**config.mk**
```make
export PLATFORM = asap7
export DESIGN_NAME = id_ex_stage
export DESIGN_NICKNAME = d
export VERILOG_FILES = /design/src/rtl/id_ex_stage.sv
export SDC_FILE = /design/constraint.sdc
export NUM_CORES = 1
export LEC_CHECK = 0
export ABC_AREA = 1
export BUFFER_PORTS_ARGS = -buffer_cell BUFx4_ASAP7_75t_R
export CAP_MARGIN = 20
export CORE_MARGIN = 0.5
export CORE_UTILIZATION = 25
export CORNER = TC
export DETAILED_ROUTE_END_ITERATION = 8
export PLACE_DENSITY_LB_ADDON = 0.2
export SYNTH_ARGS = -nofsm -noshare
export SYNTH_HDL_FRONTEND = slang
export SYNTH_SLANG_ARGS = --single-unit
```
**constraint.sdc**
```tcl
# times in ps, capacitances in fF
create_clock -name clk -period 730 [get_ports clk]
set_input_delay 73 -clock clk [delete_from_list [all_inputs] [get_ports clk]]
set_output_delay 73 -clock clk [all_outputs]
set_load 0.5 [all_outputs]
```
**src/rtl/id_ex_stage.sv**
```systemverilog
// ID/EX pipeline register with load-use hazard detection and a saturating bubble counter.
// A bubble (flush from EX or load-use stall) clears the EX slot to an all-zero NOP.
module id_ex_stage (
  input  logic        clk,
  input  logic        rst,
  input  logic        reg_write_d,
  input  logic        mem_write_d,
  input  logic        slt_d,
  input  logic        lui_d,
  input  logic        alu_src_d,
  input  logic [1:0]  result_src_d,
  input  logic [2:0]  ex_d,
  input  logic [1:0]  jump_t_d,
  input  logic [31:0] pc_d,
  input  logic [31:0] pc_plus4_d,
  input  logic [31:0] rd1_d,
  input  logic [31:0] rd2_d,
  input  logic [31:0] imm_d,
  input  logic [4:0]  rs1_d,
  input  logic [4:0]  rs2_d,
  input  logic [4:0]  rd_d,
  input  logic        valid_d,
  input  logic        flush_e,
  output logic        reg_write_e,
  output logic        mem_write_e,
  output logic        slt_e,
  output logic        lui_e,
  output logic        alu_src_e,
  output logic [1:0]  result_src_e,
  output logic [2:0]  ex_e,
  output logic [1:0]  jump_t_e,
  output logic [31:0] pc_e,
  output logic [31:0] pc_plus4_e,
  output logic [31:0] rd1_e,
  output logic [31:0] rd2_e,
  output logic [31:0] imm_e,
  output logic [4:0]  rs1_e,
  output logic [4:0]  rs2_e,
  output logic [4:0]  rd_e,
  output logic        valid_e,
  output logic        lw_stall,
  output logic        stall_f,
  output logic        stall_d,
  output logic [15:0] bubble_cnt
);

  localparam logic [1:0] RES_LOAD = 2'b01;

  typedef struct packed {
    logic        valid;
    logic        reg_write;
    logic        mem_write;
    logic        slt;
    logic        lui;
    logic        alu_src;
    logic [1:0]  result_src;
    logic [2:0]  ex;
    logic [1:0]  jump_t;
    logic [31:0] pc;
    logic [31:0] pc_plus4;
    logic [31:0] rd1;
    logic [31:0] rd2;
    logic [31:0] imm;
    logic [4:0]  rs1;
    logic [4:0]  rs2;
    logic [4:0]  rd;
  } ex_slot_t;

  ex_slot_t    slot_in;
  ex_slot_t    slot_d, slot_q;
  logic [15:0] bubble_cnt_d, bubble_cnt_q;
  logic        bubble;

  assign slot_in = '{
    valid:      valid_d,
    reg_write:  reg_write_d,
    mem_write:  mem_write_d,
    slt:        slt_d,
    lui:        lui_d,
    alu_src:    alu_src_d,
    result_src: result_src_d,
    ex:         ex_d,
    jump_t:     jump_t_d,
    pc:         pc_d,
    pc_plus4:   pc_plus4_d,
    rd1:        rd1_d,
    rd2:        rd2_d,
    imm:        imm_d,
    rs1:        rs1_d,
    rs2:        rs2_d,
    rd:         rd_d
  };

  // x0 is hardwired zero, so a load targeting it can never create a hazard.
  assign lw_stall = slot_q.valid && valid_d && (slot_q.result_src == RES_LOAD) &&
                    (slot_q.rd != 5'd0) && ((rs1_d == slot_q.rd) || (rs2_d == slot_q.rd));
  assign stall_f  = lw_stall;
  assign stall_d  = lw_stall;
  assign bubble   = flush_e || lw_stall;

  always_comb begin
    // NOTE: every always_comb target gets a default first so no path can infer a latch.
    slot_d       = slot_in;
    bubble_cnt_d = bubble_cnt_q;
    if (bubble) begin
      slot_d = '0;
      if (bubble_cnt_q != 16'hFFFF) bubble_cnt_d = bubble_cnt_q + 16'd1;
    end
  end

  // NOTE: state registers use non-blocking assignments so all flops update from pre-edge values.
  always_ff @(posedge clk) begin
    if (rst) begin
      slot_q       <= '0;
      bubble_cnt_q <= '0;
    end else begin
      slot_q       <= slot_d;
      bubble_cnt_q <= bubble_cnt_d;
    end
  end

  assign valid_e      = slot_q.valid;
  assign reg_write_e  = slot_q.reg_write;
  assign mem_write_e  = slot_q.mem_write;
  assign slt_e        = slot_q.slt;
  assign lui_e        = slot_q.lui;
  assign alu_src_e    = slot_q.alu_src;
  assign result_src_e = slot_q.result_src;
  assign ex_e         = slot_q.ex;
  assign jump_t_e     = slot_q.jump_t;
  assign pc_e         = slot_q.pc;
  assign pc_plus4_e   = slot_q.pc_plus4;
  assign rd1_e        = slot_q.rd1;
  assign rd2_e        = slot_q.rd2;
  assign imm_e        = slot_q.imm;
  assign rs1_e        = slot_q.rs1;
  assign rs2_e        = slot_q.rs2;
  assign rd_e         = slot_q.rd;
  assign bubble_cnt   = bubble_cnt_q;

endmodule

```
======== Word-level counts from Yosys, hierarchy flattened ========
Cells that the tools add are included.
cells by class
  $add $sub $neg .......................... 1
  eq/ne operators ......................... 4
  reductions and logical operators ........ 9
operators with widths
  cell                                            number
  adder 16 x 1 -> 16 bit (second input constant)  1
  != test 16 bit (second input constant)          1
  == test 5 bit                                   2
  nonzero test 5 bit                              1
  logical AND 1 bit                               4
  == test 2 x 1 -> 1 bit (second input constant)  1
  logical OR 1 bit                                2
  AND reduction 2 bit                             1
  OR reduction 2 bit                              1
storage, ports and cells
  flip-flop bits (word level) ............. 204
  bits of input ports ..................... 191
  output and inout port bits .............. 207
  word-level logic and storage cells ...... 32

======== Depth between registers and ports, before layout ========
Gate-level depths: netlist (run 1).
  depth after elaboration ................. 6
  gate-level depth with buffers ........... 10
  mapped depth without buffers ............ 9

======== Worst setup path before layout (run 1) ========
OpenSTA, ideal clock, no wires.
  path kind ............................... reg2reg
  start point ............................. register bubble_cnt_q[0], in the netlist bubble_cnt[0]
  end point ............................... register bubble_cnt_q[10], in the netlist bubble_cnt[10]
  library setup time ...................... 21.5 ps
  arrival ................................. 285.4 ps
  data required time ...................... 708.5 ps
  path slack .............................. 423.1 ps
  cell stages (with the launch flop) ...... 10
  path buffers ............................ 1
  clock period less this slack ............ 306.9 ps
  path through ............................ DFFHQNx1 -> NOR2x2 -> NAND2x2 -> NOR2x2 -> NAND3x2 -> NOR3x2 -> AOI21x1 -> BUFx6f -> NAND2x1 -> AOI21x1
on the way
  cells in the longest elaborated chain, start to end .. 2
  elaborated cells on any way between the ends .. 3
  classes of those cells .................. add/sub (1); eq/ne (1); reduce/logical (1)
ends and longest elaborated chain
  item                                                            RTL line  source
  start: declaration                                              71        logic [15:0] bubble_cnt_d, bubble_cnt_q;
  start signal: assignment                                        118       bubble_cnt_q <= bubble_cnt_d;
  branches (longest 2 deep; another with adder 16 x 1 -> 16 bit)  -
Several ways; the timed one is not identified.
A chain may end at the register's enable or synchronous reset.

======== Final worst setup path (run 1) ========
  start point ............................. register slot_q (netlist bit rd_e[0])
  end point ............................... register slot_q (netlist bit pc_plus4_e[20])
on the way
  cells in the longest elaborated chain, start to end .. 5
  elaborated cells on any way between the ends .. 8
  classes of those cells .................. eq/ne (2); reduce/logical (6)
ends and longest elaborated chain
  item                                                          RTL line  source
  start: declaration                                            70        ex_slot_t slot_d, slot_q;
  start signal: assignment                                      117       slot_q <= slot_d;
  == test 5 bit / nonzero test 5 bit (equally long branches)    96        (slot_q.rd != 5'd0) && ((rs1_d == slot_q.rd) || (rs2_d == slot_q.rd));
  logical OR 1 bit / logical AND 1 bit (equally long branches)  96, 95
  logical AND 1 bit (*)                                         96
  logical OR 1 bit (*)                                          99        assign bubble = flush_e || lw_stall;
  OR reduction 2 bit (no line) (*)                              -
Every way passes the cells marked *; elsewhere a longest branch is shown, timed or not.

==> run metrics, run 1 <==
status completed; residual DRC count 0; Worst Setup Start Kind register; Worst-Skew Late Latency between 90 and 100 ps; worst-margin pin slew roughly 280 ps; # clock sinks roughly 200; max_slew headroom 0.141; layout cell share with drive strength beyond 1 0.496; register cell area after layout between 50 and 60 sq um; initial core utilization 0.253; Synth Area per Inst approximately 0.13 sq um; num rows 74; clk root buf BUFx4; Via density about 5.5; Synthesis Warnings 1; gpl congestion ~0.55; Final #Nets 1,525; post-CTS resize count 0; Top FF cell, synth DFFHQNx1; IO Pins between 300 and 400; clk buf depth 3; GRT overflow 0; Peak VDD IR around 1.2 mV; Num CTS Buffers 26; RSZ-0062 raised after global routing false; Seq/Total Area, Yosys 0.584; Pre-antenna DRT Iters 3; Iteration-0 DRC Markers between 100 and 150; synthesized flop and latch total just over 200; Synth Instances about 760; Final TNS setup 0 ps; Cell Area, Synth between 100 and 150 sq um; Area growth syn-to-layout 61.8%; pwr dens ~4500 nW/um^2; Final period util 0.593; first-pass GRT wire length 4.13 mm; CP required a little over 800 ps; worst setup path category register to register; Fin Hold WS roughly 11 ps; ys async rst share 0; Post-DRT Antenna Nets 0; port bufs 397; Clk pin slew, worst setup/hold paths about 16 ps; post-CTS setup buffers 0; Synth Net Count roughly 950; Critical Path AT between 500 and 600 ps; Setup violations, final 0; drt total wl roughly 2.7 mm; Horiz. Die Dim approximately 21 um; vias in the first global route ~8,000; H-tree levels 1; Min-Delay Path Class input port to register; area occupied by multi-input gates around 30 sq um; R2R depth 8; CTS tree done; WL per Instance 1.79 um; Hold Violations, Final 0; Worst Setup End Kind register; fin crit period approximately 430 ps; hold_buf cts roughly 190; synth unique cells 25; FMAX 2.31 GHz; critical path fanouts, max ~120; Final Skew 6.07 ps; placed wire-length estimate 1.91 mm; max_cap viols 0; Die Span Y 21.2 um; Final Max Tran Viols 0; Global Route Usage Sum 0.0710; pin count of the biggest net entering global routing approximately 120; Core Footprint 402 sq um; Die Area approximately 450 sq um; total of fill cells in the finished design about 2,000; pre-CTS setup slack around 340 ps; vias around 8,000; post-route worst setup slack about 300 ps; Antenna Cells 0; hold-critical path depth 2; Leakage around 160 nW
## logic make-up after synthesis
group / Yosys count / share of synthesized area
compound gates: 40 / 0.0448
xor+xnor: 21 / 0.0331
buf+inv: 260 / 0.126
flops: 204 / 0.584
simple gates: 238 / 0.212
## layer usage
layer  share of wire  vias to the layer above  GRT usage  wire [um]
M1                 -                     3427          -          -
M3              0.44                      549      0.135       1180
M2              0.37                     4010      0.150       1000
M6                 0                        0          0          0
M4              0.12                      233     0.0378        327
M5             0.067                        0     0.0272        181
M7                 0                        -          0          0
## final timing paths
check	from	endpoint	slack [ps]
max reg2reg	rd_e[0]	pc_plus4_e[20]	297
min	rst	bubble_cnt[12]	11
min reg2reg	bubble_cnt[15]	bubble_cnt[15]	67
max	rd_e[0]	pc_plus4_e[20]	297
## critical path: stages, from the launching register on
cell	delay, ps
DFFHQNx1	68
XOR2x2	38
NAND2x1	20
NOR2x1	17
NAND2x1	14
NAND2x1	11
AOI21x1	53
BUFx24	49
AND3x1	56
## cell type report
type,count,area share
clock inverter,2,0.00106
multi-input combinational,299,0.179
tap,148,0.0262
inverter,212,0.0566
clock buffer,46,0.0402
timing repair buffer,591,0.336
sequential,204,0.361
## metrics by stage
stage               total power [mW]  std cells  instance area (sq um)   util
finish                         0.739       1502                    165  0.410
CTS                            0.747       1501                    165  0.409
global route                   0.763       1502                    165  0.410
detailed placement             0.443       1265                    144  0.358
floorplan                      0.390        763                    102      -
global placement               0.443       1263                    144  0.358
## registers in the layout, indices dropped and copies added, names as in the netlist
signal	count
pc_plus4_e	32
rd_e	5
rd1_e	32
result_src_e	2
rs2_e	5
valid_e	1
bubble_cnt	16
alu_src_e	1
jump_t_e	2
lui_e	1
ex_e	3
rs1_e	5
reg_write_e	1
slt_e	1
rd2_e	32
mem_write_e	1
pc_e	32
imm_e	32
## layout by cell type, fill, tap and decap left out, drive strengths merged
cell type | Yosys | final
BUF | 48 | 637
INV | 212 | 214
DFFHQN | 204 | 204
AND3 | 191 | 191
NAND2 | 25 | 25
AOI21 | 19 | 19
XOR2 | 18 | 18
OAI21 | 17 | 17
NOR2 | 12 | 12
XNOR2 | 3 | 3
AND2 | 3 | 3
AO21 | 3 | 3
NOR3 | 2 | 2
NAND3 | 2 | 2
AND4 | 1 | 1
OR4 | 1 | 1
OR3 | 1 | 1
OA21 | 1 | 1
## report_power, final
part / internal, mW / switching [mW]
combinational: 0.0683 / 0.0343
clock: 0.167 / 0.122
sequential: 0.343 / 0.00413
## cell usage after synthesis (all sizes together) (3+ instances only)
cell type | number | area share
INV | 212 | 0.091
AO21 | 3 | 0.0026
OAI21 | 17 | 0.019
DFFHQN | 204 | 0.58
AND2 | 3 | 0.0026
NOR2 | 12 | 0.011
AOI21 | 19 | 0.022
XOR2 | 18 | 0.028
AND3 | 191 | 0.16
NAND2 | 25 | 0.022
BUF | 48 | 0.035
XNOR2 | 3 | 0.0047
No activity file was read; power rests on OpenSTA's default activity.
==> run 2: changes to the inputs <==
--- a/config.mk
+++ b/config.mk
@@ -5,7 +5,7 @@
 export SDC_FILE = /design/constraint.sdc
 export NUM_CORES = 1
 export LEC_CHECK = 0
-export ABC_AREA = 1
+export ABC_AREA = 0
 export BUFFER_PORTS_ARGS = -buffer_cell BUFx4_ASAP7_75t_R
 export CAP_MARGIN = 20
 export CORE_MARGIN = 0.5
==> constraint.sdc (replaced) <==
# times in ps, capacitances in fF
create_clock -name clk -period 380 [get_ports clk]
set_input_delay 38 -clock clk [delete_from_list [all_inputs] [get_ports clk]]
set_output_delay 38 -clock clk [all_outputs]
set_load 0.5 [all_outputs]
==> run metrics, run 2 <==
ys async rst share 0 (unchanged); Worst Path Buf+Inv 3 (+2); Crit path max-delay family simple AND/OR/NAND/NOR gates; Synth Instances 724 (-5.1%); Clk pin slew, worst setup/hold paths 15 ps (about the same); Hold Violations, Final 1 (+1); post-route worst setup slack 29.3 ps (-268 ps); Final TNS setup 0 ps (unchanged); drt total wl 2.98 mm (+11%); clk root buf BUFx4; RSZ-0062 raised after global routing false; CP required 472 ps (-340 ps); worst-margin pin slew 96.7 ps (-178 ps); Cell Area, Synth 99.2 sq um (-2.6%); max_slew headroom 0.698 (+0.557); FMAX 2.85 GHz (+23%); pin count of the biggest net entering global routing 53 (-54%); Horiz. Die Dim 20.9 um (-1.3%); Peak VDD IR 2.64 mV (+120%); Setup violations, final 0 (unchanged); clk buf depth 3 (unchanged); most frequent cell after synthesis INVx1; synthesized flop and latch total 204 (unchanged); violated checks hold timing; R2R depth 8 (unchanged); critical path fanouts, max 40 (-65%); Critical Path AT 443 ps (-72 ps); placed wire-length estimate 1.95 mm (+1.9%); Seq/Total Area, Yosys 0.600 (+0.0159); fin crit period 351 ps (-82.0 ps); Fin Hold WS -2.11 ps (-13.0 ps); Worst R2R End rd2_e[15]; area occupied by multi-input gates 26.9 sq um (-9.0%); worst setup path category register to register; Placed Area 142 sq um (-1.6%); IO Pins 398 (unchanged); layout cell share with drive strength beyond 1 0.684 (+0.189); Die Span Y 20.9 um (-1.3%); Die Area 438 sq um (-2.5%); # clock sinks 204 (unchanged); Iteration-0 DRC Markers 153 (+14%); grt M4 use 0.0391 (+0.00128); Final Skew 8.23 ps (+2.17 ps); Synth Net Count 915 (-4.1%); largest cells by area after synthesis DFFHQNx1, AND3x2, INVx1, AND3x1, XNOR2x2; synth unique cells 25 (unchanged); Pre-antenna DRT Iters 4 (+1); port bufs 397 (unchanged); Via density 5.28 (-3.4%); commonest non-fill, non-tap cells in the layout BUFx2, BUFx4, INVx1; pre-CTS setup slack 44.9 ps (-291 ps); top post-synthesis cells by count INVx1, DFFHQNx1, AND3x2; residual DRC count 0 (unchanged); max_cap viols 0 (unchanged); Synthesis Warnings 1 (unchanged); post-CTS resize count 0 (unchanged); GRT overflow 0 (unchanged); initial core utilization 0.253 (about the same); M3 usage 0.140 (+0.00571); pwr dens 8040 nW/um^2 (+79%); Worst-Skew Late Latency 101 ps (about the same); Critical Path Slowest Stage Cell DFFHQNx1; post-route cell area 191 sq um (+16%); H-tree levels 1 (unchanged); commonest non-fill, non-tap cell in the layout BUFx2; Min-Delay Path Class input port to register; R2R setup slack 29 ps (-268 ps); vias in the first global route 8,427 (+3.1%); Area growth syn-to-layout 92.5%; status finished, violations left; Final period util 0.923 (+0.330); Final #Nets 1,877 (+23%); total of fill cells in the finished design 1,879 (-4.9%); GR peak layer M2; gpl congestion 0.534 (-2.1%); M2 global-route usage 0.144 (-0.00543); Synth Area per Inst 0.137 sq um (+2.6%); Num CTS Buffers 27 (+3.8%); Top FF cell, synth DFFHQNx1; Hold Path Sink bubble_cnt[9]; num rows 73 (-1.4%); Post-DRT Antenna Nets 0 (unchanged); Worst Setup End Kind register; vias 9,782 (+19%); Core Footprint 392 sq um (-2.7%); Final Max Tran Viols 0 (unchanged); area leader, netlist DFFHQNx1; Global Route Usage Sum 0.0743 (+0.00336); Hold Crit Start flush_e; register cell area after layout 59.5 sq um (unchanged); Yosys top cell area share 0.600 (+0.0159); Leakage 199 nW (+22%); first-pass GRT wire length 4.17 mm (+0.80%); WL per Instance 1.61 um (-10%); worst setup path start rd_e[4]; PnR Total Power 1.54 mW (+110%); Reg2Reg Launch Point rd_e[4]; hold-critical path depth 3 (+1); Worst Setup Start Kind register; CP Cell Sequence XNOR2x2, OR5x1, AOI21x1, BUFx3, NOR2x2, BUFx6f, AND3x2, BUFx2; CTS tree done; Largest stage delay, worst path 66 ps (-2 ps); Antenna Cells 0 (unchanged)
## run 2: changes by cell type after synthesis, sizes merged, moves of 4 or more
| cell | before | now |
|---|---|---|
| NAND2 | 25 | 2 |
| XOR2 | 18 | 0 |
| OAI21 | 17 | 0 |
| AOI21 | 19 | 4 |
| XNOR2 | 3 | 17 |
| OA211 | 0 | 7 |
| NOR2 | 12 | 6 |
| OR5 | 0 | 6 |
| AND2 | 3 | 7 |
## run 2: how the worst max path moves through the flow
stage / end / slack (ps) / depth (start not counted)
2_1_floorplan: bubble_cnt[8] / 60 / 7
3_3_place_gp: imm_e[15] / 51 / 6
3_5_place_dp: imm_e[15] / 45 / 6
4_1_cts: stall_f / 26 / 4
5_1_grt: stall_d / 16 / 4
6_report: rd2_e[15] / 29 / 8
## run 2: cells by family (layout without fill, tap and decap cells)
logic type,after synthesis,count (layout),share of synthesized area
XOR/XNOR,17,17,0.0276
AO/OA/AOI/OAI,19,19,0.0215
buffers and inverters,256,1237,0.129
AND/OR/NAND/NOR,228,228,0.222
flip-flops,204,204,0.600
## run 2: layout make-up
cell class	instances	area share
timing repair buffer	980	0.438
multi-input combinational	264	0.141
clock inverter	2	0.000764
tap	146	0.0223
clock buffer	46	0.0391
sequential	204	0.312
inverter	209	0.0481
## run 2: stage by stage
step | std cells | hold WS, ps | util
6_report | 1851 | -2.11 | 0.487
5_1_grt | 1851 | -9.74 | 0.487
4_1_cts | 1542 | -43.7 | 0.430
3_5_place_dp | 1235 | 65.8 | 0.362
3_3_place_gp | 1235 | 65.5 | 0.362
2_1_floorplan | 724 | 39.9 | -
## run 2: where the power goes
part,switching (mW),internal [mW]
registers,0.00823,0.660
clock network,0.240,0.374
logic,0.0762,0.177
## run 2: routing by layer
layer,vias up,routed length (um)
M7,-,0
M4,280,338
M5,2,222
M2,4789,1000
M1,4113,-
M6,0,0
M3,598,1410
## run 2: what timing repair did
action / CTS / global route
endpoints found under the setup margin: 3 / 0
setup buffers: 1 / 0
hold endpoints to repair: 196 / 110
hold buffers: 258 / 309
## run 2: tightest hold or removal path, delay by kind of cell
kind,cells,cell delay (ps)
buf+inv,1,25
simple gates,1,14
compound gates,1,30
==> run 3: changes to the inputs <==
--- a/config.mk
+++ b/config.mk
@@ -9,7 +9,7 @@
 export BUFFER_PORTS_ARGS = -buffer_cell BUFx4_ASAP7_75t_R
 export CAP_MARGIN = 20
 export CORE_MARGIN = 0.5
-export CORE_UTILIZATION = 25
+export CORE_UTILIZATION = 42
 export CORNER = TC
 export DETAILED_ROUTE_END_ITERATION = 8
 export PLACE_DENSITY_LB_ADDON = 0.2
==> run metrics, run 3 (same netlist as run 2, synthesis figures left out) <==
CTS tree done; clock network fraction of total power 0.348 (-0.052); Iteration-0 DRC Markers 164 (+7.2%); Reg power frac 0.470 (+0.035); DP Cell Count 1,193 (-3.4%); hold-critical path depth 2 (-1); Crit path depth 8 (unchanged); Fin Hold WS -33.1 ps (-31.0 ps); worst setup path category register to register; NetSw 321 uW (-1.1%); H-tree levels 1 (unchanged); Layout Cells excl Fill 1,788 (-3.4%); PnR Total Power 1.42 mW (-7.4%); post-route worst setup slack -25.0 ps (-54.4 ps); Die Span Y 16.4 um (-22%); first-pass GRT wire length 4.06 mm (-2.6%); port bufs 397 (unchanged); worst setup path start rd_e[1]; Final Max Tran Viols 0 (unchanged); Antenna Cells 0 (unchanged); post-route cell area 187 sq um (-1.9%); Global Route Usage Sum 0.119 (+0.0448); gpl congestion 0.579 (+8.3%); Peak VDD IR 4.27 mV (+62%); Post-DRT Antenna Nets 0 (unchanged); # clock sinks 204 (unchanged); fin crit period 405 ps (+54.4 ps); Pre-antenna DRT Iters 4 (unchanged); drt total wl 3.50 mm (+17%); Worst Setup End Kind register; critical path fanouts, max 86 (+110%); vias in the first global route 8,361 (-0.78%); worst-margin pin slew 178 ps (+80.8 ps); Clk pin slew, worst setup/hold paths 17 ps (+2 ps); IO Pins 398 (unchanged); Setup violations, final 56 (+56); Horiz. Die Dim 16.4 um (-22%); Via density 5.78 (+9.4%); Internal Pwr Total 1.10 mW (-9.1%); R2R depth 8 (unchanged); Num CTS Buffers 25 (-7.4%); switch share 0.226 (+0.0145); residual DRC count 0 (unchanged); Hold Crit Start rst; placed wire-length estimate 1.72 mm (-12%); Leakage 196 nW (-1.6%); commonest non-fill, non-tap cell in the layout BUFx2; Critical Path Slowest Stage Cell DFFHQNx1; max_cap viols 0 (unchanged); vias 10,300 (+5.7%); pwr dens 7590 nW/um^2 (-5.6%); clk root buf BUFx4; Largest stage delay, worst path 69 ps (+3 ps); Area growth syn-to-layout 88.8%; max_slew headroom 0.445 (-0.253); Logic pwr share 0.182 (+0.017); Worst-Skew Late Latency 99 ps (-2 ps); Reg2Reg Launch Point rd_e[1]; status finished, violations left; FMAX 2.47 GHz (-13%); num rows 56 (-23%); pin count of the biggest net entering global routing 104 (+96%); Worst Setup Start Kind register; layout cell share with drive strength beyond 1 0.679 (-0.00546); Final period util 1.07 (+0.143); GRT overflow 0 (unchanged); Placed Area 141 sq um (-0.82%); violated checks hold timing, setup timing; Min-Delay Path Class input port to register; CP Cell Sequence XNOR2x2, OR5x1, AOI21x1, BUFx6f, NOR2x2, BUFx24, AND3x2, BUFx2; clk buf depth 3 (unchanged); Crit path max-delay family simple AND/OR/NAND/NOR gates; Hold Violations, Final 10 (+9); Final #Nets 1,853 (-1.3%); Worst Path Buf+Inv 3 (unchanged); Critical Path AT 493 ps (+50 ps); CP required 468 ps (-5 ps); WL per Instance 1.95 um (+22%); initial core utilization 0.429 (+0.176); pre-CTS setup slack 34.4 ps (-10.5 ps); commonest non-fill, non-tap cells in the layout BUFx2, BUFx4, INVx1; Core Footprint 231 sq um (-41%); Die Area 268 sq um (-39%); Final Skew 10.2 ps (+1.95 ps)
-- run 3: changes by cell type in the layout (fill, tap and decap cells not counted), sizes merged --
cell / change
BUF: -29
-- run 3: stage by stage --
stage,util,setup TNS (ps)
2_1_floorplan,-,0
3_3_place_gp,0.609,0
3_5_place_dp,0.609,0
4_1_cts,0.713,0
5_1_grt,0.810,-25.3
6_report,0.810,-978
-- run 3: per-layer routing --
layer  up-vias  global-route usage  wire length [um]
M1        4060                   -                 -
M2        5103               0.223               974
M3         885               0.238              1800
M4         287              0.0645               461
M5           4              0.0626               255
M6           2                   0                 0
M7           -                   0                 1
-- run 3: final cells by class --
class	count	area, sq um
Clock inverter	2	0.175
Sequential cell	204	59.5
Multi-Input combinational cell	264	27.0
Inverter	209	9.19
Tap cell	112	3.27
Clock buffer	39	5.48
Timing Repair Buffer	958	82.7
Fill cell	756	43.8
-- run 3: what timing repair did --
| item | 4_1_cts | 5_1_grt |
|---|---|---|
| gates resized for setup | 0 | 2 |
| hold endpoints to repair | 193 | 110 |
| pin swaps | 1 | 4 |
| setup buffers | 1 | 3 |
| endpoints found under the setup margin | 3 | 68 |
| hold buffers | 249 | 300 |
| cloned | 0 | 1 |
-- run 3: worst register-to-register path, stage by stage, from the launching register on --
cell	delay, ps
DFFHQNx1	69
XNOR2x2	44
OR5x1	51
AOI21x1	25
BUFx6f	24
NOR2x2	21
BUFx24	38
AND3x2	104
BUFx2	20
-- run 3: power groups by stage --
stage	Clock [mW]	Combinational [mW]	Sequential (mW)
4_1_cts	0.488	0.201	0.669
3_5_place_dp	0	0.161	0.688
6_report	0.495	0.258	0.669
5_1_grt	0.518	0.266	0.669
2_1_floorplan	0	0.0626	0.687
3_3_place_gp	0	0.161	0.687
-- run 3: final timing paths --
check                        end  slack [ps]
setup / recovery       rd1_e[15]         -25
hold / removal     bubble_cnt[6]         -33
setup reg to reg       rd1_e[15]         -25
hold reg to reg   bubble_cnt[15]          76
